[src/rtl/divider_32_bit_seq.sv]
// Sequential unsigned restoring divider that yields one quotient bit per clock.
// Start/Busy/Done handshake. A zero divisor skips the iteration and reports an all-ones quotient.
module divider_32_bit_seq #(
  parameter int DATA_WIDTH = 32
) (
  input  logic                  Clock,
  input  logic                  Reset,
  input  logic                  Start_In,
  input  logic [DATA_WIDTH-1:0] Dividend_In,
  input  logic [DATA_WIDTH-1:0] Divisor_In,
  output logic                  Busy_Out,
  output logic                  Done_Out,
  output logic [DATA_WIDTH-1:0] Quotient_Out,
  output logic [DATA_WIDTH-1:0] Remainder_Out,
  output logic                  Div_By_Zero_Out
);

  localparam int CNT_W = $clog2(DATA_WIDTH + 1);
  localparam logic [CNT_W-1:0] LAST_ITER = CNT_W'(DATA_WIDTH - 1);

  typedef enum logic [1:0] {
    ST_IDLE = 2'd0,
    ST_RUN  = 2'd1,
    ST_DONE = 2'd2
  } state_t;

  state_t                  state_reg;
  state_t                  state_next;
  logic [CNT_W-1:0]        count_reg;
  logic [DATA_WIDTH-1:0]   rem_reg;
  logic [DATA_WIDTH-1:0]   quo_reg;
  logic [DATA_WIDTH-1:0]   divisor_reg;
  logic [DATA_WIDTH-1:0]   quotient_reg;
  logic [DATA_WIDTH-1:0]   remainder_reg;
  logic                    dbz_reg;

  logic                    start_accept;
  logic                    divisor_zero;
  logic                    last_iter;

  logic [DATA_WIDTH:0]     shifted;
  logic [DATA_WIDTH:0]     diff;
  logic                    trial_ok;
  logic [DATA_WIDTH-1:0]   rem_step;
  logic [DATA_WIDTH-1:0]   quo_step;

  assign start_accept = (state_reg == ST_IDLE) && Start_In;
  assign divisor_zero = (Divisor_In == '0);
  assign last_iter    = (state_reg == ST_RUN) && (count_reg == LAST_ITER);

  // One restoring step. The shifted remainder is DATA_WIDTH+1 bits wide. Its top bit set
  // means it already exceeds any divisor, so the subtract always succeeds in that case.
  // The low-word difference is then the correct result modulo 2^DATA_WIDTH.
  always_comb begin
    shifted  = {rem_reg, quo_reg[DATA_WIDTH-1]};
    diff     = {1'b0, shifted[DATA_WIDTH-1:0]} - {1'b0, divisor_reg};
    trial_ok = shifted[DATA_WIDTH] | ~diff[DATA_WIDTH];
    rem_step = trial_ok ? diff[DATA_WIDTH-1:0] : shifted[DATA_WIDTH-1:0];
    quo_step = {quo_reg[DATA_WIDTH-2:0], trial_ok};
  end

  always_ff @(posedge Clock) begin
    if (Reset) begin
      state_reg <= ST_IDLE;
    end else begin
      state_reg <= state_next;
    end
  end

  always_comb begin
    state_next = state_reg;
    case (state_reg)
      ST_IDLE: begin
        if (Start_In) begin
          state_next = divisor_zero ? ST_DONE : ST_RUN;
        end
      end
      ST_RUN: begin
        if (last_iter) begin
          state_next = ST_DONE;
        end
      end
      ST_DONE: state_next = ST_IDLE;
      default: state_next = ST_IDLE;
    endcase
  end

  always_comb begin
    Busy_Out = 1'b0;
    Done_Out = 1'b0;
    case (state_reg)
      ST_RUN:  Busy_Out = 1'b1;
      ST_DONE: begin
        Busy_Out = 1'b1;
        Done_Out = 1'b1;
      end
      default: ;
    endcase
  end

  // Working registers and the result registers. The result registers move only on an
  // accepted start (zero-divisor path), on the last iteration, or on reset.
  always_ff @(posedge Clock) begin
    if (Reset) begin
      count_reg     <= '0;
      rem_reg       <= '0;
      quo_reg       <= '0;
      divisor_reg   <= '0;
      quotient_reg  <= '0;
      remainder_reg <= '0;
      dbz_reg       <= 1'b0;
    end else if (start_accept) begin
      divisor_reg <= Divisor_In;
      count_reg   <= '0;
      if (divisor_zero) begin
        quotient_reg  <= '1;
        remainder_reg <= Dividend_In;
        dbz_reg       <= 1'b1;
      end else begin
        rem_reg <= '0;
        quo_reg <= Dividend_In;
        dbz_reg <= 1'b0;
      end
    end else if (state_reg == ST_RUN) begin
      rem_reg   <= rem_step;
      quo_reg   <= quo_step;
      count_reg <= count_reg + 1'b1;
      if (last_iter) begin
        quotient_reg  <= quo_step;
        remainder_reg <= rem_step;
      end
    end
  end

  assign Quotient_Out    = quotient_reg;
  assign Remainder_Out   = remainder_reg;
  assign Div_By_Zero_Out = dbz_reg;

endmodule
[config.mk]
export PLATFORM = ihp-sg13g2
export DESIGN_NAME = divider_32_bit_seq
export DESIGN_NICKNAME = d
export VERILOG_FILES = /design/src/rtl/divider_32_bit_seq.sv
export SDC_FILE = /design/constraint.sdc
export NUM_CORES = 1
export LEC_CHECK = 0
export ABC_AREA = 1
export BUFFER_PORTS_ARGS = -buffer_cell sg13g2_buf_2
export CAP_MARGIN = 20
export CORE_ASPECT_RATIO = 1.25
export CORE_MARGIN = 17
export CORE_UTILIZATION = 53
export CTS_BUF_LIST = sg13g2_buf_4 sg13g2_buf_8 sg13g2_buf_16
export DETAILED_ROUTE_END_ITERATION = 8
export GPL_ROUTABILITY_DRIVEN = 0
export GPL_TIMING_DRIVEN = 0
export PLACE_DENSITY = 0.88
export REMOVE_ABC_BUFFERS = 1
export SYNTH_ARGS = -nofsm -noshare
export SYNTH_HDL_FRONTEND = slang
export SYNTH_SLANG_ARGS = --single-unit
[constraint.sdc]
create_clock -name Clock -period 2.75 [get_ports Clock]
set_clock_uncertainty 0.15 [all_clocks]
set_input_delay 0.825 -clock Clock [delete_from_list [all_inputs] [get_ports Clock]]
set_output_delay 0.825 -clock Clock [all_outputs]
set_load 0.02 [all_outputs]
==> flow_metrics.tcl, run 1 <==
set metrics [dict create \
    metal2_length_um 22500 \
    min_path_type "flop to flop" \
    die_w_um 195 \
    drv_slew 0 \
    ys_ff_latch 169 \
    grt_max_degree 17 \
    cap_violations 0 \
    drive_above_1_share 0.213 \
    wl_metal4_um 3210 \
    start_util 0.543 \
    worst_r2r_startpoint "rem_reg[1]$_SDFFE_PP0P_" \
    r2r_end "rem_reg[16]$_SDFFE_PP0P_" \
    clkTransAtPathRegs_ns 0.03 \
    grt_pass1_vias 9880 \
    rows 52 \
    cts_tree "done" \
    portBuffers 133 \
    cp-start-kind "flop" \
    ys_types 28 \
    fin_ws_ns -0.720 \
    cp_common_cell "nand2_2" \
    ir_worst_vdd_v 0.0115 \
    dr_total_vias 9912 \
    numCtsBuffers 49 \
    drt_wl_total_um 43600 \
    critical_path.max_stage_delay_ns 0.20 \
    power_frac_clock 0.318 \
    yosys.area_share.simple 0.213 \
    overflow 0 \
    crit_type "flop to flop" \
    syn2layout_area_growth_pct 32.8 \
    grt_antenna_before_repair 0 \
    clock_path_buffers 3 \
    nets 1795 \
    synth_compound_area_frac 0.203 \
    post-route-period-util 1.26 \
    ios 134 \
    worstMarginPinSlew_ns 0.331 \
    ff2ff_path_depth 37 \
    finalHoldViolCount 0 \
    hold_end "Quotient_Out[30]$_SDFFE_PP0P_" \
    synth_comb_area_leader "simple AND/OR/NAND/NOR gates" \
    ys_seq_area_frac 0.484 \
    r2r_slack_ns -0.72 \
    power-per-cell-area_nw_per_um2 356 \
    syn_inst 1197 \
    power_mw 8.08 \
    num_tap_cells 0 \
    wl_metal3_um 17800 \
    htree_levels 5 \
    p_sw_frac 0.249 \
    root_buffer "buf_8" \
    status "complete, but fails checks" \
    yosysWarnings 1 \
    dr.pass1.iters 5 \
    fin_crit_ns 3.47 \
    combPwrFrac 0.235 \
    floorplan.die.height_um 235 \
    antenna_cells 0 \
    drt_iter0_markers 730 \
    synth_area_sq_um 17100 \
    synthXorXnorAreaFrac 0.0221 \
    hold_buffers 0 \
    crit_arrival_ns 3.57 \
    syn_area_per_cell_sq_um 14.3 \
    grtUsageTotal 0.127 \
    slew_headroom 0.868 \
    power.leakage_nw 705 \
    viasPerCell 5.71 \
    dp_hpwl_um 30200 \
    grt_pass1_wl_um 66800 \
    final_common_cell "buf_1" \
    placed_cells 1536 \
    internal-power_mw 6.07 \
    end_kind "flop" \
    dieArea_sq_um 45700 \
    min_path_cells 2 \
    stdcell_count 1735 \
    p_seq_frac 0.448 \
    crit_path_max_fanout 8 \
    hp-start "Quotient_Out[30]$_SDFFE_PP0P_" \
    final_antenna_net_count 0 \
    yosys-mux-area-fraction 0 \
    switching_power_mw 2.01 \
    crit_path_top_delay_cell "dfrbpq_2" \
    fmax_mhz 288 \
    wire_per_inst_um 25.1 \
    crit_required_ns 2.85 \
    setup_viol 66 \
    core_area_sq_um 31500 \
    dp_slack_ns -1.20 \
    drv_fanout 1 \
    clock-sinks 169 \
    failed_checks "fanout limit, setup timing" \
    drc 0 \
    clk_latency_ns 0.38 \
    rsz0062_at_grt "yes" \
    layout_common_cells "buf_1, o21ai_1, tiehi" \
]
## routing by layer
layer | track usage | vias up | share of wire
Metal4 | 0.0150 | 4 | 0.074
Metal1 | - | 4940 | -
Metal3 | 0.179 | 438 | 0.41
Metal5 | 0 | - | 0.00062
Metal2 | 0.335 | 4530 | 0.52
## Yosys cell counts
cell      number  share of area
xor2_1         7         0.0059
a21oi_1      166          0.088
inv_1        130          0.041
a21oi_2        1        0.00085
nand2_2       48          0.031
nor2b_1       47          0.025
buf_2          3         0.0016
nand2_1       84          0.036
nand3_1       18         0.0095
tiehi          1        0.00042
and3_1         1        0.00074
inv_4          4         0.0025
xnor2_1       19          0.016
or2_1          1        0.00053
o21ai_1      196           0.10
a221oi_1      11         0.0093
nor3_1         5         0.0027
dfrbpq_1     169           0.48
nand2b_1      14         0.0074
nand4_1        3         0.0019
and2_1         1        0.00053
buf_1         63          0.027
a22oi_1        2         0.0013
nor2_2        61          0.039
nor2_1       128          0.054
buf_8          3         0.0041
nor4_1         8         0.0051
inv_2          3         0.0013
## power groups by stage
stage	Clock, mW	Combinational (mW)	Sequential [mW]
final	2.57	1.90	3.62
after global routing	2.70	2.09	3.62
after CTS	2.57	1.73	3.61
after detailed placement	0	1.26	3.64
after global placement	0	1.21	3.63
after floorplan	0	0.954	3.62
## kinds of logic (layout without fill, tap and decap cells)
logic type / Yosys count / in the layout
buffers and inverters: 206 / 576
other: 1 / 169
flip-flops: 169 / 169
XOR/XNOR: 26 / 26
AND/OR/NAND/NOR: 419 / 419
AO/OA/AOI/OAI: 376 / 376
## what timing repair did
action,CTS,global route
gates resized for setup,50,37
setup buffers,174,18
setup endpoints to repair,100,89
pin swaps,21,20
## layout make-up
type,count,area [sq um]
Clock buffer,49,1500
Timing Repair Buffer,381,3250
Tie cell,169,1230
Sequential cell,169,8290
Fill cell,1430,8790
Multi-Input combinational cell,821,7630
Clock inverter,9,49.0
Inverter,137,778
## stage by stage
step / hold slack [ns] / utilization / TNS (ns) / area [sq um]
global placement: 0.140 / 0.602 / -589.15 / 19000
global route: 0.172 / 0.721 / -58.79 / 22700
finish: 0.154 / 0.721 / -43.56 / 22700
CTS: 0.154 / 0.719 / -28.15 / 22700
floorplan: 0.131 / - / -262.92 / 17800
detailed placement: 0.145 / 0.627 / -90.85 / 19800
## worst max-delay path by stage
stage                                 start                             end  slack, ns  depth (start not counted)
floorplan                          Start_In        rem_reg[10]$_SDFFE_PP0P_      -2.85                          7
global placement                   Start_In        quo_reg[23]$_SDFFE_PP0P_      -5.64                          8
detailed placement  rem_reg[1]$_SDFFE_PP0P_        rem_reg[18]$_SDFFE_PP0P_      -1.20                         37
CTS                 rem_reg[0]$_SDFFE_PP0P_        rem_reg[18]$_SDFFE_PP0P_      -0.47                         36
global route        rem_reg[1]$_SDFFE_PP0P_  Remainder_Out[15]$_SDFFE_PP0P_      -0.94                         37
finish              rem_reg[1]$_SDFFE_PP0P_        rem_reg[16]$_SDFFE_PP0P_      -0.72                         37
## critical path: cells and delay by family, from the launching register on
kind / cells / cell delay (ns)
flops: 1 / 0.20
simple gates: 30 / 2.31
compound gates: 3 / 0.40
buf+inv: 4 / 0.29
No activity file was read; power rests on OpenSTA's default activity.
==> run 2: changes to the inputs <==
--- a/config.mk
+++ b/config.mk
@@ -8,7 +8,6 @@
 export ABC_AREA = 1
 export BUFFER_PORTS_ARGS = -buffer_cell sg13g2_buf_2
 export CAP_MARGIN = 20
-export CORE_ASPECT_RATIO = 1.25
 export CORE_MARGIN = 17
 export CORE_UTILIZATION = 53
 export CTS_BUF_LIST = sg13g2_buf_4 sg13g2_buf_8 sg13g2_buf_16
==> run 2 against run 1 <==
Effect of this change: the flow still finishes with violations (fanout limit, setup timing); register-to-register slack better by 0.03 ns; sequential share of layout area up 1.1 points; cell count is 6.2% lower; count of clock-buffer cells in the layout unchanged; clock power barely moved; largest power group unchanged; utilization down 2.7 points; largest cell class unchanged; wire length decreased by 7.0%.
==> flow_metrics.tcl, run 2 (synthesis results as in run 1) <==
set metrics [dict create \
    final_area_sq_um 22100 \
    drc 0 \
    setup_viol 66 \
    clock_path_buffers 3 \
    antenna_cells 0 \
    failed_checks "fanout limit, setup timing" \
    place_area_sq_um 19800 \
    htree_levels 5 \
    whs_ns 0.151 \
    ir_worst_vdd_v 0.00659 \
    power.leakage_nw 756 \
    cts_tree "done" \
    core_area_sq_um 31800 \
    internal-power_mw 5.90 \
    start_util 0.538 \
    grt_max_degree 17 \
    hold_buffers 0 \
    drive_above_1_share 0.227 \
    crit_arrival_ns 3.54 \
    wl_metal4_um 2200 \
    cap_violations 0 \
    worstMarginPinSlew_ns 0.326 \
    power_frac_clock 0.332 \
    viasPerCell 5.68 \
    cp-start-kind "flop" \
    wl_metal3_um 17300 \
    clock-sinks 169 \
    nets 1688 \
    crit_type "flop to flop" \
    grt_antenna_before_repair 0 \
    rows 47 \
    num_tap_cells 0 \
    switching_power_mw 1.86 \
    wire_per_inst_um 24.9 \
    rsz0062_at_grt "yes" \
    drv_fanout 1 \
    final_common_cell "o21ai_1" \
    end_kind "flop" \
    fill_cells 1524 \
    critical_path.max_stage_delay_ns 0.20 \
    cp_common_cell "nand2_2" \
    min_path_type "flop to flop" \
    fin_crit_ns 3.44 \
    clkTransAtPathRegs_ns 0.03 \
    dieArea_sq_um 45700 \
    grt_pass1_vias 9221 \
    dp_hpwl_um 30800 \
    drt_iter0_markers 558 \
    final_antenna_net_count 0 \
    slew_headroom 0.870 \
    seq_area_sq_um 8290 \
    die_w_um 214 \
    grtUsageTotal 0.116 \
    drt_wl_total_um 40600 \
    p_sw_frac 0.240 \
    ios 134 \
    finalHoldViolCount 0 \
    power-per-cell-area_nw_per_um2 352 \
    dr_total_vias 9252 \
    status "complete, but fails checks" \
    syn2layout_area_growth_pct 29.0 \
    multi_input_area_sq_um 7600 \
    crit_path_max_fanout 8 \
    dr.pass1.iters 5 \
    p_seq_frac 0.466 \
    floorplan.die.height_um 214 \
    fin_ws_ns -0.687 \
    clk_latency_ns 0.38 \
    grt_pass1_wl_um 61500 \
    drv_slew 0 \
    post-route-period-util 1.25 \
    fmax_mhz 291 \
    combPwrFrac 0.202 \
    root_buffer "buf_8" \
    crit_path_top_delay_cell "dfrbpq_2" \
    portBuffers 133 \
    numCtsBuffers 49 \
    dr.max_layer_used "Metal4" \
    overflow 0 \
    metal2_length_um 21100 \
    crit_required_ns 2.85 \
    layout_common_cells "o21ai_1, tiehi, a21oi_1" \
]
## run 2: cell types whose count changed in the layout (fill, tap and decap cells not counted), moves of 4 or more
cell and change:
a21oi_1 +4, buf_1 -113, buf_4 +10, a21oi_2 -4
buf_2 -7
## run 2: path summary, 6_finish.rpt
| check | from | end | slack, ns | cells past startpoint |
|---|---|---|---|---|
| worst max register to register | rem_reg[0]$_SDFFE_PP0P_ | rem_reg[30]$_SDFFE_PP0P_ | -0.69 | 36 |
| worst min-delay path | Quotient_Out[29]$_SDFFE_PP0P_ | Quotient_Out[29]$_SDFFE_PP0P_ | 0.15 | 2 |
| worst max-delay path | rem_reg[0]$_SDFFE_PP0P_ | rem_reg[30]$_SDFFE_PP0P_ | -0.69 | 36 |
| worst min register to register | Quotient_Out[29]$_SDFFE_PP0P_ | Quotient_Out[29]$_SDFFE_PP0P_ | 0.15 | 2 |
## run 2: what timing repair did
item,in CTS,in global routing
resized for setup,70,37
pin swaps,8,20
endpoints found under the setup margin,119,111
setup buffers,8,27
endpoints found under the hold margin,0,0
## run 2: layout make-up
type | instances | share of cell area
Clock buffer | 49 | 0.0682
Clock inverter | 9 | 0.00222
Inverter | 137 | 0.0351
Multi-Input combinational cell | 821 | 0.345
Sequential cell | 169 | 0.375
Tie cell | 169 | 0.0556
Timing Repair Buffer | 274 | 0.119
## run 2: critical path: cells and delay by family, from the launching register on
| family | cells | cell delay [ns] |
|---|---|---|
| DFF | 1 | 0.20 |
| buffers and inverters | 3 | 0.25 |
| AOI/OAI and AO/OA | 4 | 0.43 |
| and+or+nand+nor | 29 | 2.28 |
## run 2: power groups by stage
stage	registers, mW	clock network [mW]	logic [mW]
floorplan	3.62	0	0.954
global placement	3.63	0	1.22
detailed placement	3.64	0	1.27
CTS	3.61	2.59	1.38
global route	3.62	2.70	1.72
finish	3.61	2.58	1.57
## run 2: layer usage
metal | vias to the layer above | GRT usage
Metal2 | 4171 | 0.294
Metal5 | - | 0
Metal1 | 4722 | -
Metal4 | 0 | 0.00116
Metal3 | 359 | 0.180
## run 2: stage by stage
stage               setup slack, ns  TNS (ns)  cells   util  total power, mW
finish                       -0.687    -42.11   1628  0.694             7.76
global route                 -0.878    -53.99   1628  0.694             8.04
CTS                          -0.642    -38.72   1603  0.681             7.59
detailed placement            -1.35   -105.69   1538  0.622             4.90
global placement              -5.84   -614.92   1429  0.597             4.85
floorplan                     -2.85   -262.92   1296      -             4.57
==> run 3: changes to the inputs <==
--- a/config.mk
+++ b/config.mk
@@ -9,12 +9,12 @@
 export BUFFER_PORTS_ARGS = -buffer_cell sg13g2_buf_2
 export CAP_MARGIN = 20
 export CORE_MARGIN = 17
-export CORE_UTILIZATION = 53
+export CORE_UTILIZATION = 59
 export CTS_BUF_LIST = sg13g2_buf_4 sg13g2_buf_8 sg13g2_buf_16
 export DETAILED_ROUTE_END_ITERATION = 8
 export GPL_ROUTABILITY_DRIVEN = 0
 export GPL_TIMING_DRIVEN = 0
-export PLACE_DENSITY = 0.88
+export PLACE_DENSITY = 0.92
 export REMOVE_ABC_BUFFERS = 1
 export SYNTH_ARGS = -nofsm -noshare
 export SYNTH_HDL_FRONTEND = slang
==> constraint.sdc (replaced) <==
create_clock -name Clock -period 4.1 [get_ports Clock]
set_clock_uncertainty 0.15 [all_clocks]
set_input_delay 1.23 -clock Clock [delete_from_list [all_inputs] [get_ports Clock]]
set_output_delay 1.23 -clock Clock [all_outputs]
set_load 0.02 [all_outputs]
==> run 3 against run 2 <==
Effect of this change: count of clock-buffer cells in the layout stayed put; die area is 8.6% lower; worst hold slack better by 0.0058 ns; sequential power is 33% lower; combinational power is 43% lower; cell count is 2.1% lower; power is 35% lower; largest cell class unchanged; critical path type is now input port to flop; the flow finishes with violations (fanout limit).
==> flow_metrics.tcl, run 3 (synthesis results as in run 1) <==
set metrics [dict create \
    status "complete, but fails checks" \
    failed_checks "fanout limit" \
    dp_hpwl_um 31100 \
    cts_tree "done" \
    dr_total_vias 9269 \
    cpLargestDelayFamily "buffers and inverters" \
    cap_violations 0 \
    overflow 0 \
    ios 134 \
    setup-tns-final_ns 0 \
    cp_cell_sequence "buf_2, and3_1, buf_1, buf_1, buf_2, inv_1, buf_1, buf_1, nor2_1, nor2_1, buf_1, buf_1, inv_1, buf_1, buf_1, buf_1, o21ai_1, a21oi_1" \
    cp_common_cell "buf_1" \
    clock_path_buffers 3 \
    crit_path_top_delay_cell "buf_1" \
    root_buffer "buf_8" \
    drt_iter0_markers 859 \
    final_common_cell "o21ai_1" \
    viasPerCell 5.81 \
    whs_ns 0.157 \
    dp_slack_ns -0.262 \
    stdcell_count 1594 \
    antenna_cells 0 \
    fill_cells 1249 \
    post-route-period-util 0.955 \
    numCtsBuffers 49 \
    grt_antenna_before_repair 0 \
    power-per-cell-area_nw_per_um2 236 \
    utilization 0.755 \
    slew_headroom 0.846 \
    crit_buf_inv 13 \
    final_antenna_net_count 0 \
    layout_common_cells "o21ai_1, dfrbpq_1, tiehi" \
    drv_fanout 1 \
    floorplan.die.height_um 204 \
    fin_crit_ns 3.92 \
    setup_viol 0 \
    grt_pass1_wl_um 61900 \
    final_area_sq_um 21300 \
    core_area_sq_um 28300 \
    clk_latency_ns 0.38 \
    start_util 0.605 \
    finalHoldViolCount 0 \
    fmax_mhz 255 \
    wl_metal3_um 16300 \
    placed_cells 1537 \
    dieArea_sq_um 41700 \
    rsz0062_at_grt "yes" \
    nets 1654 \
    portBuffers 133 \
    power_mw 5.04 \
    crit_path_max_fanout 8 \
    clkTransAtPathRegs_ns 0.03 \
    crit_arrival_ns 4.00 \
    power.leakage_nw 568 \
    die_w_um 204 \
    wl_metal4_um 2760 \
    crit_required_ns 4.19 \
    drive_above_1_share 0.191 \
    crit_type "input port to flop" \
    grt_pass1_vias 9144 \
    syn2layout_area_growth_pct 24.7 \
    postCtsSetupBuffers 0 \
    grt_max_degree 17 \
    num_tap_cells 0 \
    place_area_sq_um 19800 \
    drc 0 \
    ir_worst_vdd_v 0.00474 \
    htree_levels 5 \
    clock-sinks 169 \
    min_path_type "flop to flop" \
    grtUsageTotal 0.127 \
    worstMarginPinSlew_ns 0.387 \
    dr.pass1.iters 5 \
    critical_path.max_stage_delay_ns 0.22 \
    wire_per_inst_um 25.2 \
    drt_wl_total_um 40200 \
    metal2_length_um 21100 \
    drv_slew 0 \
    rows 44 \
    cp-start-kind "input port" \
    end_kind "flop" \
    fin_ws_ns 0.184 \
]
==> run 3: final cells by class <==
class	instances	area, sq um	share of cell area
Multi-Input combinational cell	821	7500	0.351
Inverter	137	773	0.0362
Timing Repair Buffer	240	2010	0.0943
Clock buffer	49	1500	0.0705
Tie cell	169	1230	0.0575
Sequential cell	169	8280	0.388
Clock inverter	9	49.0	0.00230
==> run 3: path summary, 6_finish.rpt <==
path	startpoint	to	slack, ns	depth (start not counted)
worst max-delay path	Start_In	quo_reg[10]$_SDFFE_PP0P_	0.18	18
worst min-delay path	Quotient_Out[5]$_SDFFE_PP0P_	Quotient_Out[5]$_SDFFE_PP0P_	0.16	2
worst max register to register	rem_reg[1]$_SDFFE_PP0P_	rem_reg[14]$_SDFFE_PP0P_	0.31	35
worst min register to register	Quotient_Out[5]$_SDFFE_PP0P_	Quotient_Out[5]$_SDFFE_PP0P_	0.16	2
==> run 3: power by group <==
group / switching (mW) / internal, mW / total, mW
clock network: 0.557 / 1.16 / 1.72
registers: 0.0494 / 2.37 / 2.42
logic: 0.597 / 0.298 / 0.895
==> run 3: repair_timing <==
action	4_1_cts	5_1_grt
gates resized for setup	1	7
hold buffers	0	0
pin swaps	0	0
setup endpoints to repair	1	38
==> run 3: worst min-delay path: stages, from the launching register on <==
cell      delay [ns]
dfrbpq_1        0.18
inv_1           0.03
a221oi_1        0.06
==> run 3: metal layers <==
metal / global-route usage / share of wire / vias up
Metal4: 0.00914 / 0.069 / 8
Metal1: - / - / 4660
Metal2: 0.336 / 0.52 / 4186
Metal3: 0.182 / 0.41 / 415
Metal5: 0 / 0.0013 / -
